$ cat config.mk
export PLATFORM = ihp-sg13g2
export DESIGN_NAME = spi_move_sequencer
export DESIGN_NICKNAME = d
export VERILOG_FILES = /design/src/rtl/spi_move_sequencer_pkg.sv /design/src/rtl/spi_move_sequencer_fifo.sv /design/src/rtl/spi_move_sequencer.sv
export SDC_FILE = /design/constraint.sdc
export NUM_CORES = 1
export LEC_CHECK = 0
export ABC_AREA = 1
export BUFFER_PORTS_ARGS = -buffer_cell sg13g2_buf_2
export CORE_MARGIN = 17
export CORE_UTILIZATION = 35
export DETAILED_ROUTE_END_ITERATION = 10
export PLACE_DENSITY = 0.54
export SLEW_MARGIN = 20
export SYNTH_ARGS = -nofsm -noshare
export SYNTH_HDL_FRONTEND = slang
export SYNTH_SLANG_ARGS = --single-unit
$ cat constraint.sdc
create_clock -name clk -period 4.1 [get_ports clk]
set_input_delay 0.615 -clock clk [delete_from_list [all_inputs] [get_ports clk]]
set_output_delay 0.615 -clock clk [all_outputs]
set_load 0.03 [all_outputs]
$ cat src/rtl/spi_move_sequencer_pkg.sv
// Shared constants for the SPI move sequencer: register indices, CTRL and
// status bit positions, and the sequencing FSM state encoding.
package spi_move_sequencer_pkg;

    localparam logic [6:0] IDX_CTRL  = 7'h00;
    localparam logic [6:0] IDX_SPEED = 7'h01;
    localparam logic [6:0] IDX_MOVE  = 7'h02;

    localparam int CTRL_ENABLE  = 0;
    localparam int CTRL_ABORT   = 1;
    localparam int CTRL_FLUSH   = 2;
    localparam int CTRL_CLR_OVF = 3;

    localparam int STAT_ENABLE    = 0;
    localparam int STAT_BUSY      = 1;
    localparam int STAT_COUNT_LSB = 2;
    localparam int STAT_FULL      = 7;
    localparam int STAT_OVERFLOW  = 8;
    localparam int STAT_READY     = 9;

    typedef enum logic [1:0] {
        IDLE  = 2'd0,
        LOAD  = 2'd1,
        ISSUE = 2'd2,
        RUN   = 2'd3
    } state_t;

endpackage

$ cat src/rtl/spi_move_sequencer_fifo.sv
// Move-command FIFO: synchronous, first-word-fall-through, power-of-two depth.
// A push while full is accepted only when a pop frees a slot in the same cycle.
module move_fifo #(
    parameter int WIDTH = 25,
    parameter int DEPTH = 4,
    localparam int AW = $clog2(DEPTH)
) (
    input  logic             clk,
    input  logic             i_Rst,
    input  logic             push,
    input  logic             pop,
    input  logic             flush,
    input  logic [WIDTH-1:0] wr_data,
    output logic [WIDTH-1:0] rd_data,
    output logic             full,
    output logic             empty,
    output logic [AW:0]      count
);

    logic [WIDTH-1:0] mem [DEPTH];
    logic [AW-1:0]    rd_ptr;
    logic [AW-1:0]    wr_ptr;
    logic             do_push;
    logic             do_pop;

    assign empty   = (count == '0);
    assign full    = (count == (AW+1)'(DEPTH));
    assign do_pop  = pop && !empty;
    assign do_push = push && (!full || do_pop);
    assign rd_data = mem[rd_ptr];

    always_ff @(posedge clk) begin
        if (i_Rst || flush) begin
            rd_ptr <= '0;
            wr_ptr <= '0;
            count  <= '0;
        end else begin
            if (do_push) wr_ptr <= wr_ptr + AW'(1);
            if (do_pop)  rd_ptr <= rd_ptr + AW'(1);
            count <= count + (AW+1)'(do_push) - (AW+1)'(do_pop);
        end
    end

    always_ff @(posedge clk) begin
        if (do_push && !flush) mem[wr_ptr] <= wr_data;
    end

endmodule

$ cat src/rtl/spi_move_sequencer.sv
// Decodes SPI write frames into config registers and a move queue, then
// sequences queued moves into the stepper core over valid/ready.
module spi_move_sequencer #(
    parameter int FIFO_DEPTH = 4,
    parameter int STEPS_W    = 24,
    parameter int PERIOD_W   = 16
) (
    input  logic                clk,
    input  logic                i_Rst,
    input  logic                spi_rx,
    input  logic [7:0]          spi_address_bits,
    input  logic [31:0]         spi_data_bits,
    output logic [31:0]         spi_reg_0,
    output logic [31:0]         spi_reg_1,
    output logic [31:0]         spi_reg_2,
    output logic [31:0]         spi_reg_3,
    output logic                motor_enable,
    output logic [PERIOD_W-1:0] step_period,
    output logic                move_valid,
    input  logic                move_ready,
    output logic [STEPS_W-1:0]  move_steps,
    output logic                move_dir,
    input  logic                move_done,
    output logic                move_abort
);
    import spi_move_sequencer_pkg::*;

    localparam int CW = $clog2(FIFO_DEPTH);

    state_t               state;
    state_t               state_next;
    logic                 spi_rx_q;
    logic                 wr;
    logic                 wr_ctrl;
    logic                 wr_speed;
    logic                 wr_move;
    logic                 abort;
    logic                 flush;
    logic                 clr_ovf;
    logic                 push;
    logic                 pop;
    logic                 busy;
    logic                 enable;
    logic                 overflow;
    logic [PERIOD_W-1:0]  period;
    logic [31:0]          done_cnt;
    logic [STEPS_W:0]     cur_move;
    logic [STEPS_W:0]     fifo_head;
    logic                 fifo_full;
    logic                 fifo_empty;
    logic [CW:0]          fifo_count;
    logic [31:0]          status_word;
    logic [31:0]          move_word;
    logic                 unused_data;

    // Only the rising edge of the frame-complete level counts as a write.
    assign wr       = spi_rx && !spi_rx_q && spi_address_bits[7];
    assign wr_ctrl  = wr && (spi_address_bits[6:0] == IDX_CTRL);
    assign wr_speed = wr && (spi_address_bits[6:0] == IDX_SPEED);
    assign wr_move  = wr && (spi_address_bits[6:0] == IDX_MOVE);
    assign abort    = wr_ctrl && spi_data_bits[CTRL_ABORT];
    assign flush    = wr_ctrl && spi_data_bits[CTRL_FLUSH];
    assign clr_ovf  = wr_ctrl && spi_data_bits[CTRL_CLR_OVF];
    assign push     = wr_move && (spi_data_bits[STEPS_W-1:0] != '0);
    assign pop      = (state == IDLE) && enable && !fifo_empty && !flush;

    assign motor_enable = enable;
    assign step_period  = period;
    assign unused_data  = ^spi_data_bits;

    move_fifo #(
        .WIDTH (STEPS_W + 1),
        .DEPTH (FIFO_DEPTH)
    ) u_fifo (
        .clk     (clk),
        .i_Rst   (i_Rst),
        .push    (push),
        .pop     (pop),
        .flush   (flush),
        .wr_data ({spi_data_bits[31], spi_data_bits[STEPS_W-1:0]}),
        .rd_data (fifo_head),
        .full    (fifo_full),
        .empty   (fifo_empty),
        .count   (fifo_count)
    );

    always_ff @(posedge clk) begin
        if (i_Rst) state <= IDLE;
        else       state <= state_next;
    end

    always_comb begin
        state_next = state;
        case (state)
            IDLE:    if (pop) state_next = LOAD;
            LOAD:    state_next = abort ? IDLE : ISSUE;
            ISSUE:   if (abort) state_next = IDLE;
                     else if (move_ready) state_next = RUN;
            RUN:     if (abort || move_done) state_next = IDLE;
            default: state_next = IDLE;
        endcase
    end

    always_comb begin
        busy       = (state != IDLE);
        move_valid = (state == ISSUE);
        move_steps = busy ? cur_move[STEPS_W-1:0] : '0;
        move_dir   = busy ? cur_move[STEPS_W] : 1'b0;

        status_word                          = '0;
        status_word[STAT_ENABLE]             = enable;
        status_word[STAT_BUSY]               = busy;
        status_word[STAT_COUNT_LSB +: 5]     = 5'(fifo_count);
        status_word[STAT_FULL]               = fifo_full;
        status_word[STAT_OVERFLOW]           = overflow;
        status_word[STAT_READY]              = move_ready;

        move_word                = '0;
        move_word[31]            = move_dir;
        move_word[STEPS_W-1:0]   = move_steps;
    end

    // Overflow is sticky: only a push that cannot find a slot sets it.
    always_ff @(posedge clk) begin
        if (i_Rst) begin
            spi_rx_q   <= 1'b0;
            enable     <= 1'b0;
            overflow   <= 1'b0;
            period     <= PERIOD_W'(1);
            done_cnt   <= '0;
            cur_move   <= '0;
            move_abort <= 1'b0;
        end else begin
            spi_rx_q   <= spi_rx;
            move_abort <= abort;
            if (wr_ctrl) enable <= spi_data_bits[CTRL_ENABLE];
            if (clr_ovf) overflow <= 1'b0;
            else if (push && fifo_full && !pop) overflow <= 1'b1;
            if (wr_speed)
                period <= (spi_data_bits[PERIOD_W-1:0] == '0) ? PERIOD_W'(1)
                                                              : spi_data_bits[PERIOD_W-1:0];
            if (pop) cur_move <= fifo_head;
            if ((state == RUN) && move_done && !abort) done_cnt <= done_cnt + 32'd1;
        end
    end

    always_ff @(posedge clk) begin
        if (i_Rst) begin
            spi_reg_0 <= '0;
            spi_reg_1 <= 32'd1;
            spi_reg_2 <= '0;
            spi_reg_3 <= '0;
        end else begin
            spi_reg_0 <= status_word;
            spi_reg_1 <= 32'(period);
            spi_reg_2 <= done_cnt;
            spi_reg_3 <= move_word;
        end
    end

endmodule
Word-level counts from Yosys, hierarchy flattened
Memory sizes are Yosys's and may differ from the RTL's. A register that Yosys moved wholly into a read port is not among the register bits.
Index checks and enable logic that the tools add are counted.
Widths: inputs -> output; s select.

word-level totals
  flip-flop bits (word level) = 189
  latch bits = 0
  memory bits (writable) = 100
  bits in read-only memories = 0
  input bits = 45
  output and inout bits = 172
  logic and storage cells = 79
  memories kept = 1

memories
  name        depth  bits a word  rd ports  clocked after memory_dff  wr ports  RTL line                       source
  u_fifo.mem  4      25           1         1                         1         spi_move_sequencer_fifo.sv:20  logic [WIDTH-1:0] mem [DEPTH];

operators by class
  add/sub/neg operators = 5
  multiply operators = 0
  div/mod/pow operators = 0
  order comparisons = 0
  eq/ne operators = 9
  shifts and indexed selects = 0
  mux-type cells = 11
  bitwise logic cells = 0
  reductions and logical operators = 36

operators by type and width
  cell                   number
  $add 32x1->32 const B  1
  $mux 24                1
  $reduce_bool 24->1     1
  $logic_and 1x1->1      19
  $logic_not 16->1       1
  $mux 16                1
  $mux 2                 5
  $pmux 2 s4             1
  $eq 7x1->1 const B     1
  $eq 7x2->1 const B     1
  $logic_not 7->1        1
  $logic_not 1->1        6
  $add 2x1->2 const B    2
  $eq 2x2->1 const B     2
  $ne 2x2->1 const B     2
  $add 3x1->3            1
  $eq 3x3->1 const B     1
  $logic_not 3->1        1
  $logic_or 1x1->1       3
  $mux 1                 3
  $ne 3x1->1 const B     1
  $reduce_and 3->1       1
  $sub 3x1->3            1
  $eq 2x1->1 const B     1
  other kinds (3)        3

Longest topological paths before layout
Gate-level depths: netlist of the first run.

  depth after elaboration = 13
  mapped depth = 18
  gate-level depth less buffers = 17

Cells and area by module
From an unflattened synthesis of the first run, not the netlist that was laid out.

second synthesis, totals
  cells, all modules = 1103
  area total of the unflattened synthesis = 21280.2 sq um

by module, submodules not included
  module              instances  cells an instance  area each (sq um)  seq. area each (sq um)
  spi_move_sequencer  1          687                11951.5            7838.2
  move_fifo           1          416                9328.7             5339.8

Worst setup path after synthesis of the first run
OpenSTA, ideal clock, no wires.

  kind = input-to-reg
  start point = input spi_rx
  end point = register done_cnt[25]
  setup time = 0.120 ns
  arrival time = 2.031 ns
  required time = 3.980 ns
  setup slack = 1.949 ns
  stages on the path = 15
  buffers on the path = 1
  path through = nand2_2 -> inv_2 -> nand3_1 -> nor2b_2 -> nand3_1 -> buf_4 -> nand4_1 -> nor3_2 -> nand4_1 -> nor3_2 -> nand4_1 -> nor3_2 -> nand2_2 -> nand2_2 -> nor2b_2

between the ends
  word-level cells in the longest chain between the ends = 6

ends and longest elaborated chain
  what                             RTL line                   source
  start: declaration               spi_move_sequencer.sv:10   input logic spi_rx,
  $logic_and 1x1->1 (2 in series)  spi_move_sequencer.sv:57   assign wr = spi_rx && !spi_rx_q && spi_address_bits[7];
  $logic_and 1x1->1                spi_move_sequencer.sv:58   assign wr_ctrl = wr && (spi_address_bits[6:0] == IDX_CTRL);
  $logic_and 1x1->1                spi_move_sequencer.sv:61   assign abort = wr_ctrl && spi_data_bits[CTRL_ABORT];
  $logic_not 1->1                  spi_move_sequencer.sv:143  if ((state == RUN) && move_done && !abort) done_cnt <= done_cnt + 32'd1;
  $logic_and 1x1->1                spi_move_sequencer.sv:143
  end signal: assignment           spi_move_sequencer.sv:143
  end: declaration                 spi_move_sequencer.sv:46   logic [31:0] done_cnt;

Every way passes these cells.
A chain may end at the register's enable or synchronous reset.

Worst setup path after layout of the first run
  start point = input spi_rx
  end point = memory u_fifo.mem[2][11]

between the ends
  word-level cells in the longest chain between the ends = 12
  elaborated cells on any way between the ends = 14
  classes of those cells = mux: 2; reduce/logical: 12

ends and longest elaborated chain
  what                                 RTL line                                                 source
  $logic_and 1x1->1 (*) (2 in series)  spi_move_sequencer.sv:57
  $logic_and 1x1->1                    spi_move_sequencer.sv:58
  $logic_and 1x1->1                    spi_move_sequencer.sv:62                                 assign flush = wr_ctrl && spi_data_bits[CTRL_FLUSH];
  $logic_not 1->1                      spi_move_sequencer_fifo.sv:45, spi_move_sequencer.sv:65
  $logic_and 1x1->1                    spi_move_sequencer.sv:65                                 assign pop = (state == IDLE) && enable && !fifo_empty && !flush;
  $logic_and 1x1->1                    spi_move_sequencer_fifo.sv:28                            assign do_pop = pop && !empty;
  $logic_or 1x1->1                     spi_move_sequencer_fifo.sv:29                            assign do_push = push && (!full || do_pop);
  $logic_and 1x1->1                    spi_move_sequencer_fifo.sv:29
  $logic_and 1x1->1 (*)                spi_move_sequencer_fifo.sv:45                            if (do_push && !flush) mem[wr_ptr] <= wr_data;
  $mux 1 (*)                           spi_move_sequencer_fifo.sv:45
  $mux 1 (not written as such) (*)     spi_move_sequencer_fifo.sv:45
  end: declaration                     spi_move_sequencer_fifo.sv:20

Every way passes the cells marked *; elsewhere a longest branch is shown, timed or not.

==> results.md, run 1 <==
* CP Capture Type: register
* Worst relative slew slack at between 80% and 90%
* Hold Slack at 0.2781 ns
* Max frequency at about 0.40 GHz
* CTS buffer count at 43
* Area Growth Syn to Fin at 26.99%
* Worst skew pair latency at ~0.31 ns
* Final Max Slew Viols at 0
* Yosys warns at 1
* Cts hold-fix bufs at 0
* Total grt overflow at 0
* Post-synthesis sequential area ratio at between 60% and 70%
* Main combinational cell family by area after synthesis: simple AND/OR/NAND/NOR gates
* Simple logic cell fraction of the synthesized area at 14.43%
* Ant. Diodes at 0
* Final setup margin at between 1.5 and 2 ns
* Initial DRC count at a little under 300
* Post-cts sizing count at 0
* Least-Margin Pin Slew at a little under 0.4 ns
* Per-cell routed wire length at 23.64 µm
* Vias per cell at a little under 5
* Distinct cell type count of the synthesized netlist at 29
* Outcome: finished, final reports clean
* Nets at between 1500 and 2000
* H-Tree Depth at 3
* Synthesized flop and latch total at 267
* HP Class: register to register
* Arrival time of the worst setup path at roughly 2.7 ns
* First-pass GRT wire length at between 60000 and 70000 µm
* Root Driver: buf_8
* Num tapcells at 0
* Core Footprint at between 50000 and 60000 µm²
* Synth Cell Area at 20700 µm²
* Fin. Hold Viols at 0
* Die area at 76850 µm²
* Synth top area share at a little over three fifths
* Routed wire length at around 40000 µm
* Metal2 WL at between 20000 and 25000 µm
* Mapped Cells at about 1200
* Period utilization at 61.54%
* Max-fanout violation count at 0
* Critical path required time at roughly 4.3 ns
* Count leader, synth: dfrbpq_1
* Pin count of the biggest net entering global routing at 9
* DR vias at 8300
* Clock buffer depth at 3
* FP Rows at 63
* Max-Cap Viols at 0
* Antenna violation net count after detailed routing at 0
* Crit start category: input pin
* Avg Inst Size Synth at 17.28 µm²
* Port bufs at around 160
* Compound-cell area share of the yosys netlist at about an eighth
* Setup TNS at 0 ns
* Setup Crit Path Kind: input pin to register
* Power per Cell Area at around 230 nW/µm²
* Place WS at 1.265 ns
* DRC Markers at 0
* Final Non-Filler Cells at ~1700
* Worst-path clk slew at around 0.03 ns
* Initial antenna violation count at 0
* Yosys top cell by area: dfrbpq_1
* Die Ht at around 280 µm
* Minimum clock period at 2.523 ns
* Worst Path Max Fanout at 8
* Initial core utilization at ~36%
* Unrepaired setup endpoints after global routing: false
* Routed wl Metal3 at 18400 µm
* # setup viols final at 0
* Main synth FF type: dfrbpq_1
* I/O pin cnt at 217
* Detailed Routing Iterations Pass 1 at 4
* Vias in the first global route at 8738
* GRT Util Overall at approximately 6.8%
* Width of the die at 277.2 µm
* Placed Cells at about 1600
* Dpl hpwl at about 31000 µm
* VDD IR max at ~4.2 mV
* Lkg Pwr at 2085 nW
* Post-Route Skew at approximately 0.0095 ns
* Post-synthesis mux area share at between 2 and 2.5%
* Sink Count at around 270
* Post-synth top cells: dfrbpq_1 (267), o21ai_1 (168), inv_1 (135)
* Share of layout cells above drive strength 1 at 13.41%
* Setup repair bufs after CTS at 0
* Post-synthesis xor/xnor area fraction at less than 1%
* Metal4 routed WL at 195 µm
* CTS tree: built
* GPL Wtd Cong at slightly below 0.5
* Synth area leaders: dfrbpq_1 (63%), o21ai_1 (7.4%), nor2_1 (4.6%)
## power by group
part	switching, mW	internal [mW]
clock	0.785	1.61
sequential	0.00650	3.52
combinational	0.169	0.0473
total	0.961	5.17
## worst paths after layout
kind	startpoint	endpoint	slack [ns]	cells after the start
min	done_cnt[30]	spi_reg_2[30]	0.28	2
max reg2reg	state[1]	u_fifo.mem[0][20]	1.73	11
min reg2reg	done_cnt[30]	spi_reg_2[30]	0.28	2
max	spi_rx	u_fifo.mem[2][11]	1.58	18
## critical path: stages
cell and delay, ns:
buf_2 0.06, nand2_2 0.05, inv_2 0.03, nand3_1 0.18, nor2b_2 0.11, nand2_1 0.12
inv_1 0.06, nand2_1 0.07, nand2_1 0.15, nand4_1 0.19, nand2_1 0.11, inv_1 0.11
nand3_1 0.09, buf_1 0.19, buf_1 0.21, buf_1 0.21, nand2_1 0.08, o21ai_1 0.05
## final cells by class
| cell class | count | area, µm² |
|---|---|---|
| fillers | 3526 | 31550 |
| flip-flops and latches | 267 | 13080 |
| multi-input cells | 675 | 6000 |
| tie cells | 314 | 2279 |
| repair buffers | 250 | 2108 |
| clock buffers | 50 | 2072 |
| inverters | 137 | 753.0 |
## state kept, by name (all words and copies together) (netlist names)
signal	cells
spi_rx_q	1
state	2
spi_reg_0	8
spi_reg_3	25
spi_reg_2	32
motor_enable	1
step_period	16
u_fifo.wr_ptr	2
cur_move	25
u_fifo.mem	100
u_fifo.rd_ptr	2
u_fifo.count	3
spi_reg_1	16
overflow	1
move_abort	1
done_cnt	32
## kinds of logic after synthesis
| group | after synthesis |
|---|---|
| DFF | 267 |
| muxes | 25 |
| AOI/OAI and AO/OA | 273 |
| buffers and inverters | 254 |
| and+or+nand+nor | 372 |
| other | 2 |
| xor gates and xnor gates | 5 |
## metal layers
| layer | global-route usage (%) | share of wire, % | up-vias |
|---|---|---|---|
| Metal4 | 0 | 0.49 | 0 |
| Metal3 | 11.43 | 46 | 38 |
| Metal1 | - | - | 4698 |
| Metal2 | 16.04 | 54 | 3564 |
| Metal5 | 0 | 0 | - |
## per-stage QoR
stage | util, % | total power [mW] | area [µm²]
2_1_floorplan | - | 3.712 | 22970
3_3_place_gp | 41.88 | 3.769 | 24220
3_5_place_dp | 41.88 | 3.770 | 24220
4_1_cts | 45.46 | 6.183 | 26290
5_1_grt | 45.46 | 6.307 | 26290
6_report | 45.46 | 6.138 | 26290
## placed cells by master (no fill, tap or decap), types with 2 or more instances in the layout
cell and n:
mux2_1 25, nor4_1 7, a21oi_1 103, nand2_2 4
buf_16 41, inv_1 135, nand4_1 10, nor2_2 4
nor3_1 41, buf_1 88, o21ai_1 168, nor2_1 130
nand3_1 11, nor2b_2 2, nand2b_1 2, nor2b_1 29
nand2_1 126, buf_8 9, dfrbpq_1 267, nor3_2 3
xnor2_1 4, and2_1 2, tielo 47, buf_2 162
tiehi 267
Note: power is estimated with default switching activity, not from simulation.
==> run 2: changes to the inputs <==
==> constraint.sdc (replaced) <==
create_clock -name clk -period 2.5 [get_ports clk]
set_input_delay 0.375 -clock clk [delete_from_list [all_inputs] [get_ports clk]]
set_output_delay 0.375 -clock clk [all_outputs]
set_load 0.03 [all_outputs]
==> run 2 against run 1 <==
Net effect: via count up 1.3%; combinational power up 69%; critical path type is now register to register; largest power group unchanged; largest cell class unchanged; core utilization up 0.29 points.
==> results.md, run 2 (synthesis gave the netlist of run 1 again) <==
* Outcome: finished, final reports clean
* Vias in the first global route at approximately 9000
* CTS tree: built
* Metal2 WL at about 21000 µm
* I/O pin cnt at roughly 220
* Max-fanout violation count at 0
* Worst Path Max Fanout at 4
* Dpl hpwl at 31810 µm
* Fin. Hold Viols at 0
* CP Launch Point: done_cnt[1]
* Initial antenna violation count at 0
* Width of the die at between 200 and 300 µm
* CP peak stage delay at 0.24 ns
* Initial DRC count at approximately 340
* CTS buffer count at 43
* Worst relative slew slack at approximately four fifths
* Least-Margin Pin Slew at 0.4739 ns
* Clock buffer depth at 3
* Final core utilization at between 40% and 50%
* Post-Route Skew at 0.007855 ns
* Area Growth Syn to Fin at 27.81%
* Ant. Diodes at 0
* Cts hold-fix bufs at 0
* Max frequency at between 0.5 and 0.6 GHz
* Metal4 routed WL at 235 µm
* Critical path required time at 2.69 ns
* Routed wl Metal3 at between 15000 and 20000 µm
* Die Ht at between 200 and 300 µm
* DR vias at between 8000 and 9000
* R2R depth at 13
* Buf/Inv on CP at 0
* Sink Count at between 200 and 300
* Top Layer Used: Metal4
* Setup Crit Path Kind: register to register
* Period utilization at between 70% and 80%
* Minimum clock period at a little under 2 ns
* Port bufs at approximately 160
* Worst path top cell family by delay: simple AND/OR/NAND/NOR gates
* Critical path cell sequence: nand2_2 > nor2_2 > nand2_1 > nor2_1 > nand4_1 > nor3_2 > nand4_1 > nor3_2 > nand4_1 > nor3_2 > nand2_2 > nand2_2 > nor2b_2
* HP Class: input pin to register
* Share of layout cells above drive strength 1 at between 10% and 20%
* Root Driver: buf_8
* GRT Util Overall at 6.763%
* Initial core utilization at between 30% and 40%
* Max FFs per register at 100
* Largest regs: u_fifo.mem (100), done_cnt (32), spi_reg_2 (32)
* CP endpoint: done_cnt[25]
* FP Rows at between 60 and 70
* Num tapcells at 0
* Crit start category: register
* Detailed Routing Iterations Pass 1 at 4
* Max-Cap Viols at 0
* GPL Wtd Cong at 0.4887
* Worst-path clk slew at around 0.030 ns
* Reg2reg end: done_cnt[25]
* Worst path depth at 13
* CP Capture Type: register
* Largest Register: u_fifo.mem
* Slowest-stage cell, CP: nand4_1
* Routed wire length at 40130 µm
* DRC Markers at 0
* Post-cts sizing count at 0
* Setup repair bufs after CTS at 0
* Final Max Slew Viols at 0
* Lkg Pwr at around 2100 nW
* Worst r2r src: done_cnt[1]
* Vias per cell at 4.926
* Per-cell routed wire length at approximately 24 µm
* Unrepaired setup endpoints after global routing: false
* Setup TNS at 0 ns
* Commonest non-fill, non-tap cells in the layout: dfrbpq_1 (267), tiehi (267), buf_2 (172)
* Nets at 1746
* # setup viols final at 0
* VDD IR max at 9.334 mV
* Die area at between 70000 and 80000 µm²
* Arrival time of the worst setup path at ~2.2 ns
* Antenna violation net count after detailed routing at 0
* Core Footprint at 57840 µm²
* R2R Setup Slk at about 0.54 ns
* First-pass GRT wire length at about 60000 µm
* Pin count of the biggest net entering global routing at 9
* Power per Cell Area at approximately 380 nW/µm²
* Worst skew pair latency at approximately 0.31 ns
* H-Tree Depth at 3
* Total grt overflow at 0
## run 2: area by class of cell
type	instances	area, µm²
Multi-Input combinational cell	675	6000
Sequential cell	267	13080
Inverter	137	753.0
Tie cell	314	2279
Clock buffer	50	2072
Timing Repair Buffer	263	2277
Fill cell	3491	31380
## run 2: how the worst min path moves through the flow
stage | start | endpoint | cells after the start
floorplan | overflow | spi_reg_0[8] | 2
global placement | overflow | spi_reg_0[8] | 2
detailed placement | overflow | spi_reg_0[8] | 2
CTS | spi_rx | spi_rx_q | 2
global route | spi_rx | spi_rx_q | 2
finish | spi_rx | spi_rx_q | 2
## run 2: layer usage
metal | vias to the layer above | GRT usage, %
Metal5 | - | 0
Metal1 | 4748 | -
Metal3 | 50 | 11.53
Metal2 | 3606 | 15.93
Metal4 | 0 | 0
## run 2: report_power, final
group          switching, mW  total [mW]  internal (mW)
Sequential            0.0105        5.78           5.77
Combinational          0.285       0.367         0.0820
Clock                   1.29        3.93           2.64
## run 2: stage by stage
step	std cells	power, mW	instance area, µm²	setup slack [ns]	hold slack [ns]
after floorplan	1510	6.088	22970	0.5893	0.2493
after global placement	1656	6.190	24390	0.2248	0.2658
after detailed placement	1656	6.194	24390	0.2301	0.2655
after CTS	1706	10.15	26460	0.4929	0.1967
after global routing	1706	10.36	26460	0.2731	0.1900
final	1706	10.08	26460	0.5351	0.2279
